===== config.mk =====
export PLATFORM = asap7
export DESIGN_NAME = if_fetch
export DESIGN_NICKNAME = d
export VERILOG_FILES = /design/src/rtl/if_fetch_pkg.sv /design/src/rtl/if_fetch.sv
export SDC_FILE = /design/constraint.sdc
export NUM_CORES = 1
export LEC_CHECK = 0
export BUFFER_PORTS_ARGS = -buffer_cell BUFx3_ASAP7_75t_R
export CAP_MARGIN = 20
export CORE_UTILIZATION = 55
export CORNER = BC
export CTS_CLUSTER_SIZE = 20
export DETAILED_ROUTE_END_ITERATION = 8
export PLACE_DENSITY_LB_ADDON = 0.2
export SETUP_SLACK_MARGIN = 2.0
export SLEW_MARGIN = 5
export SYNTH_ARGS = -nofsm -noshare
export SYNTH_HDL_FRONTEND = slang
export SYNTH_SLANG_ARGS = --single-unit

===== constraint.sdc =====
# times in ps, capacitances in fF
create_clock -name clk -period 459 [get_ports clk]
set_input_delay 22.95 -clock clk [delete_from_list [all_inputs] [get_ports clk]]
set_output_delay 22.95 -clock clk [all_outputs]
set_load 2 [all_outputs]

===== src/rtl/if_fetch_pkg.sv =====
// Shared constants and types for the instruction-fetch front end.
package if_fetch_pkg;

  localparam logic [31:0] RESET_PC_DEF = 32'h0000_0000;
  localparam logic [31:0] NOP_INSTR    = 32'h0000_0013;
  localparam logic [31:0] PC_STEP      = 32'd4;

  // Which source drives the ROM address this cycle, highest priority first.
  typedef enum logic [1:0] {
    SEL_REDIRECT,
    SEL_REPLAY,
    SEL_FETCH,
    SEL_IDLE
  } issue_sel_e;

endpackage


===== src/rtl/if_fetch.sv =====
// Instruction-fetch front end: drives the synchronous instruction ROM,
// tags each returned word with its PC and hands it to decode via valid/ready.
module if_fetch
  import if_fetch_pkg::*;
#(
  parameter logic [31:0] RESET_PC = RESET_PC_DEF,
  parameter int unsigned ADDR_W   = 10
) (
  input  logic              clk,
  input  logic              rst_n,
  input  logic              fetch_en,
  input  logic              redirect_valid,
  input  logic [31:0]       redirect_pc,
  output logic [ADDR_W-1:0] rom_addr,
  input  logic [31:0]       rom_instr,
  input  logic              id_ready,
  output logic              if_valid,
  output logic [31:0]       if_instr,
  output logic [31:0]       if_pc,
  output logic [31:0]       fetch_cnt
);

  logic [31:0] pc_q, pc_d;
  logic [31:0] rsp_pc_q, rsp_pc_d;
  logic        rsp_vld_q, rsp_vld_d;
  logic [31:0] cnt_q, cnt_d;

  issue_sel_e  issue_sel;
  logic [31:0] issue_pc;

  // Pick the issue source: redirect beats a stalled replay, which beats a new fetch.
  always_comb begin
    issue_sel = SEL_IDLE;
    issue_pc  = pc_q;
    if (redirect_valid) begin
      issue_sel = SEL_REDIRECT;
      issue_pc  = redirect_pc & ~32'd3;
    end else if (rsp_vld_q && !id_ready) begin
      issue_sel = SEL_REPLAY;
      issue_pc  = rsp_pc_q;
    end else if (fetch_en) begin
      issue_sel = SEL_FETCH;
      issue_pc  = pc_q;
    end
  end

  // Next-state for PC, response tag and accepted-word counter.
  always_comb begin
    pc_d      = pc_q;
    rsp_pc_d  = rsp_pc_q;
    rsp_vld_d = rsp_vld_q;
    cnt_d     = cnt_q;
    unique case (issue_sel)
      SEL_REDIRECT, SEL_FETCH: begin
        rsp_pc_d  = issue_pc;
        rsp_vld_d = 1'b1;
        pc_d      = issue_pc + PC_STEP;
      end
      SEL_REPLAY: begin
        rsp_vld_d = rsp_vld_q;
      end
      default: begin
        rsp_vld_d = 1'b0;
      end
    endcase
    if (if_valid && id_ready) begin
      cnt_d = cnt_q + 32'd1;
    end
  end

  // State registers, cleared asynchronously.
  always_ff @(posedge clk or negedge rst_n) begin
    if (!rst_n) begin
      pc_q      <= RESET_PC;
      rsp_pc_q  <= '0;
      rsp_vld_q <= 1'b0;
      cnt_q     <= '0;
    end else begin
      pc_q      <= pc_d;
      rsp_pc_q  <= rsp_pc_d;
      rsp_vld_q <= rsp_vld_d;
      cnt_q     <= cnt_d;
    end
  end

  // Word address aliases modulo the ROM depth; a redirect kills the word on the output.
  assign rom_addr  = issue_pc[ADDR_W+1:2];
  assign if_valid  = rsp_vld_q & ~redirect_valid;
  assign if_instr  = rom_instr;
  assign if_pc     = rsp_pc_q;
  assign fetch_cnt = cnt_q;

endmodule


==> impl_metrics.yaml, run 1 <==
placed_design:
  place.port_buffers: 107
  place_ws_ps: 99.97
  gp_congestion: 0.5624
  placed_area_sq_um: 102.3
  hpwl_mm: 1.320
finish:
  area_growth_pct: 14.14
  fin_util_pct: 64.16
  final_nets: 881
  diodes: 0
  layout-drive-gt1-share_pct: 38.07
  final_area_sq_um: 104.6
timing:
  drv_slew: 0
  fin_crit_ps: 372.0
  finalHoldViolCount: 0
  relSlewSlack_pct: 53.41
  worstMarginPinSlew_ps: 149.1
  setup_viol_count_final: 0
  finClkSkew_ps: 3.694
  fin_crit_sh_pct: 81.05
  finalWorstSetupSlack_ps: 86.99
  clock.fmax_mhz: 2688
  rsz0062_at_grt: "false"
  setup_tns_ps: 0
power:
  power_w: 0.0008738
  p_int_w: 0.0005686
  powerDensity_nw_per_um2: 8350
  p_leak_nw: 52.48
  p_switching_w: 0.0003052
  p_clk_share_pct: 23.3
  irDropWorstVdd_mv: 2.320
  switching_share_pct: 34.93
  comb_power_share_pct: 36.3
  p_seq_share_pct: 40.4
worst_setup_path:
  slowest_stage: "DFFASRHQNx1"
  start_kind: "register"
  cpPeakStageDelay_ps: 87
  end_kind: "register"
  path_cells: "NOR2x2 > AO211x2 > AO22x2 > OR4x2 > OR4x1 > OA21x2 > AOI21x1"
  cp.required_ps: 495
  crit_fanout: 31
  path_class: "register to register"
  worst_ep_arrival_time_ps: 408
clock_network:
  numCtsBuffers: 9
  cts.clk_slew.worst_paths_ps: 20
  ctsHtreeMaxLevel: 3
  clock_path_buffers: 2
  postCtsSetupRepairBufs: 0
  hold_buffers: 3
  cts_resized: 0
  tritoncts: "done"
  cts.sink_count: 93
  worstSkewPairLatency_ps: 50
  cts_root_buf: "BUFx4"
drt:
  dr.pass1.iters: 5
  drt-initial-drc-count: 125
  antenna_left: 0
  wl_per_cell_microns: 2.019
  vias: 6487
  viasPerCell: 7.121
  finalWirelength_mm: 1.839
  route.detailed.drc: 0
floorplan:
  fp.dieArea_sq_um: 222.3
  io_pins: 176
  die_width_microns: 14.91
  dieHeight_microns: 14.91
  core_sq_um: 163.1
  fp-row-count: 47
  start_util_pct: 56.21
logic_synthesis:
  synth.distinct_cells: 39
  yosysMostFrequentCell: "DFFASRHQNx1"
  synth_top_area_share_pct: 38.45
  yosysWarnings: 1
  post_synth.cell_area_avg_sq_um: 0.1374
  async_reset_ff_share_pct: 100.0
  syn-instance-count: 667
  yosysTopAreaCell: "DFFASRHQNx1"
  synth_area_leaders: "DFFASRHQNx1, OA21x2, NAND2x1, AO211x2, BUFx2"
  synth_top_flop_cell: "DFFASRHQNx1"
  synth_commonest_cells: "DFFASRHQNx1, OA21x2, NAND2x1"
  synth_area_sq_um: 91.68
  ys_seq_area_share_pct: 38.45
  synth-seq-cells: 93
global_route:
  grt_overflow: 0
  grt_pass1_wl_mm: 2.971
  grt_usage_pct: 10.08
  grt_max_degree: 53
  grt_pass1_vias: 6068
outcome:
  status: "completed"
job:
  maxCapViolations: 0
hold_path:
  hp-class: "input pin to register"
==> through the flow <==
step                instances  hold slack (ps)
finish                    911            2.345
global route              911           0.1430
CTS                       909           0.9927
detailed placement        890            38.22
global placement          889            37.76
floorplan                 760            6.047
==> logic make-up (layout without fill, tap and decap cells) <==
kind of cell,Yosys count,after routing,share of synthesized area [%]
DFF,93,93,38.45
buffers and inverters,152,209,10.46
AOI/OAI and AO/OA,176,176,23.76
xor gates and xnor gates,32,32,5.646
other,2,95,0.09542
and+or+nand+nor,212,212,21.58
==> path summary, 6_finish.rpt <==
check                      slack, ps             to  depth (start not counted)            start
setup / recovery                  87       pc_q[25]                          7        rsp_vld_q
max in group asynchronous        374      if_pc[19]                          4            rst_n
setup reg to reg                  87       pc_q[25]                          7        rsp_vld_q
hold reg to reg                   38        pc_q[2]                          1          pc_q[2]
hold / removal                     2       pc_q[29]                          4  redirect_pc[29]
min in group asynchronous          9  fetch_cnt[25]                          3            rst_n
==> power by group through the flow <==
stage | clock, W | sequential, W | combinational (W)
after floorplan | 0 | 0.000354 | 0.000244
after global placement | 0 | 0.000360 | 0.000311
after detailed placement | 0 | 0.000360 | 0.000315
after CTS | 0.000207 | 0.000353 | 0.000317
after global routing | 0.000216 | 0.000356 | 0.000331
final | 0.000204 | 0.000353 | 0.000317
==> metal layers <==
layer	up-vias	share of wire (%)	wire length, microns	GRT usage [%]
M7	-	0	0	0
M6	0	0.16	3	0.2279
M5	12	4.0	73	3.251
M4	108	11	207	3.615
M3	448	48	887	19.83
M2	3543	36	667	22.65
M1	2376	-	-	-
==> worst max-delay path: cells and delay by family (launching register included) <==
kind            cells  cell delay [ps]
compound gates      4               90
flops               1               87
simple gates        3              166
==> sequential cells by signal, indices dropped and copies added, names as in the netlist <==
register	flops
rsp_vld_q	1
if_pc	30
pc_q	30
fetch_cnt	32
==> cells in the final DEF (no fill, tap or decap), types with 2 or more instances in the layout <==
cell,count
XNOR2x2,26
BUFx4,9
TIEHIx1,93
NOR3x1,4
BUFx3,110
BUFx12,3
AO22x1,6
AO211x2,23
OA21x2,80
AOI21x1,9
XOR2x2,3
XNOR2x1,3
BUFx2,5
AND3x1,12
AND2x2,24
OR2x2,12
TIELOx1,2
OAI21x1,21
DFFASRHQNx1,93
AO22x2,4
AND4x1,5
INVx1,75
OR3x1,24
OR4x1,18
AOI22x1,5
AO21x1,25
NOR2x1,21
NAND2x1,79
INVx3,4
OR5x1,7
==> layout make-up <==
cell class	instances	area, sq um
fill	890	58.45
multi-input combinational	420	46.74
sequential	93	35.25
timing repair buffer	117	10.45
tie	95	4.155
inverter	76	3.353
tap	94	2.741
clock buffer	12	1.618
clock inverter	4	0.3208
(Power assumes the default switching activity.)
==> inputs of run 2 (changes only) <==
==> constraint.sdc (replaced) <==
# times in ps, capacitances in fF
create_clock -name clk -period 380 [get_ports clk]
set_input_delay 19 -clock clk [delete_from_list [all_inputs] [get_ports clk]]
set_output_delay 19 -clock clk [all_outputs]
set_load 2 [all_outputs]
==> run 2 against run 1 <==
  * Sequential share of layout area shrank 0.36 points
  * Non-clock buffer count grew 14
  * Core utilization grew 0.70 points
  * Largest cell class unchanged
==> impl_metrics.yaml, run 2 (synthesis results as in run 1) <==
clock_network:
  cts.clk_slew.worst_paths_ps: 22
  cts_root_buf: "BUFx4"
  cts.sink_count: 93
  clock_path_buffers: 2
  postCtsSetupRepairBufs: 0
  worstSkewPairLatency_ps: 50
  ctsHtreeMaxLevel: 3
  tritoncts: "done"
  numCtsBuffers: 9
floorplan:
  fp.dieArea_sq_um: 222.3
  core_sq_um: 163.1
  dieHeight_microns: 14.91
  start_util_pct: 56.21
  fp-row-count: 47
  die_width_microns: 14.91
  io_pins: 176
timing:
  rsz0062_at_grt: "false"
  setup_tns_ps: 0
  fin_crit_ps: 324.3
  finClkSkew_ps: 3.953
  fin_crit_sh_pct: 85.34
  relSlewSlack_pct: 62.54
  setup_viol_count_final: 0
  finalWorstSetupSlack_ps: 55.73
  finalHoldViolCount: 0
  clock.fmax_mhz: 3084
  drv_slew: 0
  worstMarginPinSlew_ps: 119.9
power:
  irDropWorstVdd_mv: 2.799
  powerDensity_nw_per_um2: 9690
  power_w: 0.001025
  p_leak_nw: 53.24
drt:
  viasPerCell: 7.019
  dr.pass1.iters: 2
  antenna_left: 0
  wl_per_cell_microns: 1.948
  vias: 6493
  finalWirelength_mm: 1.802
  route.detailed.drc: 0
  drt-initial-drc-count: 212
finish:
  final_cell_mix: "BUFx3, DFFASRHQNx1, TIEHIx1"
  fin_util_pct: 64.86
  regArea_sq_um: 35.25
  multi_input_area_sq_um: 46.74
  area_growth_pct: 15.38
  largest_register_ffs: 32
  final_nets: 895
  diodes: 0
  layout_commonest_cell: "BUFx3"
  layout-drive-gt1-share_pct: 39.11
  fillCellCount: 876
global_route:
  grt_pass1_wl_mm: 2.901
  busiest_layer: "M2"
  grtUsagem3_pct: 19.02
  m2_usage_pct: 22.35
  grt_max_degree: 50
  grt_pass1_vias: 5986
  use_m4_pct: 3.422
  grt_usage_pct: 9.842
  grt_overflow: 0
worst_setup_path:
  startpoint: "rsp_vld_q"
  reg2reg_depth: 8
  rrSetupSlack_ps: 56
  r2r_start: "rsp_vld_q"
  start_kind: "register"
  path_class: "register to register"
  cp.required_ps: 415
  crit_end: "pc_q[25]"
  timing.rr.end: "pc_q[25]"
  crit_fanout: 23
  worst_ep_arrival_time_ps: 359
  end_kind: "register"
outcome:
  status: "completed"
job:
  maxCapViolations: 0
placed_design:
  gp_congestion: 0.5593
  hpwl_mm: 1.310
  place.port_buffers: 107
  place_ws_ps: 62.56
hold_path:
  hp-class: "input pin to register"
## run 2: changes by cell type in the layout (fill, tap and decap cells not counted), sizes merged
| cell | change |
|---|---|
| BUF | +13 |
| INV | +1 |
## run 2: per-stage QoR
stage | cell area, sq um | instances | hold slack, ps
2_1_floorplan | 95.75 | 760 | 2.097
3_3_place_gp | 102.5 | 892 | 38.04
3_5_place_dp | 103.1 | 894 | 24.50
4_1_cts | 105.6 | 922 | 0.02874
5_1_grt | 105.8 | 925 | 0.08482
6_report | 105.8 | 925 | 1.738
## run 2: where the power goes
part	internal (W)	switching (W)	total (W)	leakage, nW
registers	0.000372	0.0000544	0.000426	11.0
logic	0.000202	0.000184	0.000386	41.1
clock network	0.0000800	0.000132	0.000212	1.19
total	0.000654	0.000371	0.00102	53.2
## run 2: how the worst min path moves through the flow
stage,from,depth (start not counted),slack [ps],endpoint
finish,redirect_pc[14],4,2,if_pc[14]
global route,redirect_pc[14],4,0.08,if_pc[14]
global placement,rom_instr[14],0,38,if_instr[14]
floorplan,rst_n,0,2,fetch_cnt[0]
CTS,redirect_pc[30],4,0.03,if_pc[30]
detailed placement,rst_n,1,24,fetch_cnt[25]
## run 2: layout make-up
| class | count | area share (%) |
|---|---|---|
| clock buffer | 11 | 1.103 |
| clock inverter | 5 | 0.3997 |
| tap | 94 | 2.591 |
| timing repair buffer | 131 | 11.29 |
| inverter | 76 | 3.170 |
| multi-input combinational | 420 | 44.19 |
| tie | 95 | 3.928 |
| sequential | 93 | 33.33 |
## run 2: worst max-delay path: stages, from the launching register on
cell and delay, ps:
DFFASRHQNx1 78, BUFx6f 34, OA21x2 20, AO211x2 21
AO22x2 23, OR4x2 41, OR4x1 50, OA21x2 28
AOI21x1 9
## run 2: repair_timing
| action | CTS | global route |
|---|---|---|
| endpoints found under the hold margin | 33 | 3 |
| resized for setup | 0 | 0 |
| setup endpoints to repair | 0 | 0 |
| hold buffers | 12 | 3 |
## run 2: layer usage
layer	vias to the layer above	part of all wire [%]	routed length, microns
M1	2404	-	-
M2	3546	37	658
M3	423	48	857
M4	108	11	204
M5	12	4.3	78
M6	0	0.17	3
M7	-	0	0
==> inputs of run 3 (changes only) <==
--- a/config.mk
+++ b/config.mk
@@ -7,7 +7,7 @@
 export LEC_CHECK = 0
 export BUFFER_PORTS_ARGS = -buffer_cell BUFx3_ASAP7_75t_R
 export CAP_MARGIN = 20
-export CORE_UTILIZATION = 55
+export CORE_UTILIZATION = 50
 export CORNER = BC
 export CTS_CLUSTER_SIZE = 20
 export DETAILED_ROUTE_END_ITERATION = 8
==> constraint.sdc (replaced) <==
# times in ps, capacitances in fF
create_clock -name clk -period 290 [get_ports clk]
set_input_delay 14.5 -clock clk [delete_from_list [all_inputs] [get_ports clk]]
set_output_delay 14.5 -clock clk [all_outputs]
set_load 2 [all_outputs]
==> run 3 against run 2 <==
  * Fmax increased by 14%
  * Non-clock buffer count increased by 44
  * Hold slack got worse by 0.35 ps
  * Power increased by 33%
  * Largest cell class unchanged
  * Combinational power increased by 37%
  * Highest routed layer unchanged
==> impl_metrics.yaml, run 3 (synthesis results as in run 1) <==
worst_setup_path:
  end_kind: "register"
  rrSetupSlack_ps: 6
  cp.required_ps: 336
  reg2reg_depth: 8
  start_kind: "register"
  worst_ep_arrival_time_ps: 330
  crit_fanout: 14
  path_class: "register to register"
job:
  maxCapViolations: 0
clock_network:
  numCtsBuffers: 9
  cts.clk_slew.worst_paths_ps: 22
  ctsHtreeMaxLevel: 3
  worstSkewPairLatency_ps: 50
  cts.sink_count: 93
  clock_path_buffers: 2
  tritoncts: "done"
  cts_root_buf: "BUFx4"
floorplan:
  dieHeight_microns: 15.54
  core_sq_um: 178.6
  start_util_pct: 51.33
  io_pins: 176
  fp-row-count: 49
  die_width_microns: 15.54
  fp.dieArea_sq_um: 241.5
finish:
  diodes: 0
  layout-drive-gt1-share_pct: 42.29
  area_growth_pct: 19.39
  largest_register_ffs: 32
  fin_util_pct: 61.28
  layout_commonest_cell: "BUFx3"
  final_nets: 939
  final_cell_mix: "BUFx3, DFFASRHQNx1, TIEHIx1"
outcome:
  status: "completed"
global_route:
  grt_overflow: 0
  busiest_layer: "M2"
  grt_pass1_vias: 6412
  use_m4_pct: 2.376
  m2_usage_pct: 21.81
  grtUsagem3_pct: 19.76
  grt_pass1_wl_mm: 3.094
  grt_usage_pct: 9.706
  grt_max_degree: 49
timing:
  rsz0062_at_grt: "true"
  setup_tns_ps: 0
  finClkSkew_ps: 4.092
  fin_crit_sh_pct: 97.86
  fin_crit_ps: 283.8
  setup_viol_count_final: 0
  relSlewSlack_pct: 58.30
  worstMarginPinSlew_ps: 133.4
  clock.fmax_mhz: 3524
  drv_slew: 0
  finalHoldViolCount: 0
placed_design:
  hpwl_mm: 1.430
  gp_congestion: 0.5846
  place.port_buffers: 107
drt:
  wl_m3_microns: 941
  viasPerCell: 6.949
  dr.pass1.iters: 4
  vias: 6761
  wl_per_cell_microns: 1.972
  wl_m4_microns: 185
  m2_length_microns: 708
  route.detailed.drc: 0
  antenna_left: 0
  finalWirelength_mm: 1.919
  drt-initial-drc-count: 100
power:
  irDropWorstVdd_mv: 3.432
  powerDensity_nw_per_um2: 12470
  p_leak_nw: 56.80
  power_w: 0.001364
hold_path:
  hp-class: "input pin to async pin"
## run 3: changes by cell type in the layout (fill, tap and decap cells not counted), sizes merged
cell  before  now
BUF      142  185
INV       81   82
## run 3: per-stage QoR
step | instance area, sq um | hold WS (ps) | cells | setup slack, ps
finish | 109.5 | 1.386 | 973 | 6.219
global route | 109.5 | 0.7093 | 973 | -0.1289
CTS | 108.9 | 0.2510 | 967 | 4.450
detailed placement | 105.3 | 29.04 | 925 | 1.943
global placement | 105.3 | 29.04 | 925 | 3.624
floorplan | 95.75 | -2.404 | 760 | 22.67
## run 3: what timing repair did
action                                 CTS  global route
gates resized for setup                  1             1
endpoints found under the hold margin   83             0
setup endpoints to repair                4             7
pin swaps                                0             5
setup buffers                            2             6
hold buffers                            24             0
## run 3: worst paths after layout
| check | start | end |
|---|---|---|
| max | rsp_vld_q | pc_q[29] |
| min | rst_n | fetch_cnt[31] |
| max reg2reg | rsp_vld_q | pc_q[29] |
| min reg2reg | pc_q[2] | pc_q[2] |
| max in group asynchronous | rst_n | if_pc[2] |
| min in group clk | redirect_pc[7] | if_pc[7] |
## run 3: critical path, cell delays in order, from the launching register on
cell and delay, ps:
DFFASRHQNx1 60, BUFx4f 28, OA21x2 20, AO211x2 19, AO22x1 23, OR5x1 39
OR4x2 45, OR4x1 29, OA21x2 13
## run 3: final cells by class
type	count	area (sq um)
multi-input combinational	420	46.76
tap	98	2.858
fill	936	69.15
clock buffer	10	0.9914
inverter	76	3.353
sequential	93	35.25
tie	95	4.155
timing repair buffer	175	15.51
clock inverter	6	0.5686
## run 3: power breakdown
group | leakage (nW) | total (W) | switching [W] | internal, W
clock | 1.17 | 0.000277 | 0.000183 | 0.0000942
combinational | 44.7 | 0.000529 | 0.000250 | 0.000279
sequential | 11.0 | 0.000558 | 0.0000703 | 0.000487
## run 3: per-layer routing
layer | part of all wire [%] | up-vias
M1 | - | 2491
M4 | 9.6 | 116
M5 | 4.4 | 8
M2 | 37 | 3740
M7 | 0 | -
M3 | 49 | 406
M6 | 0.052 | 0
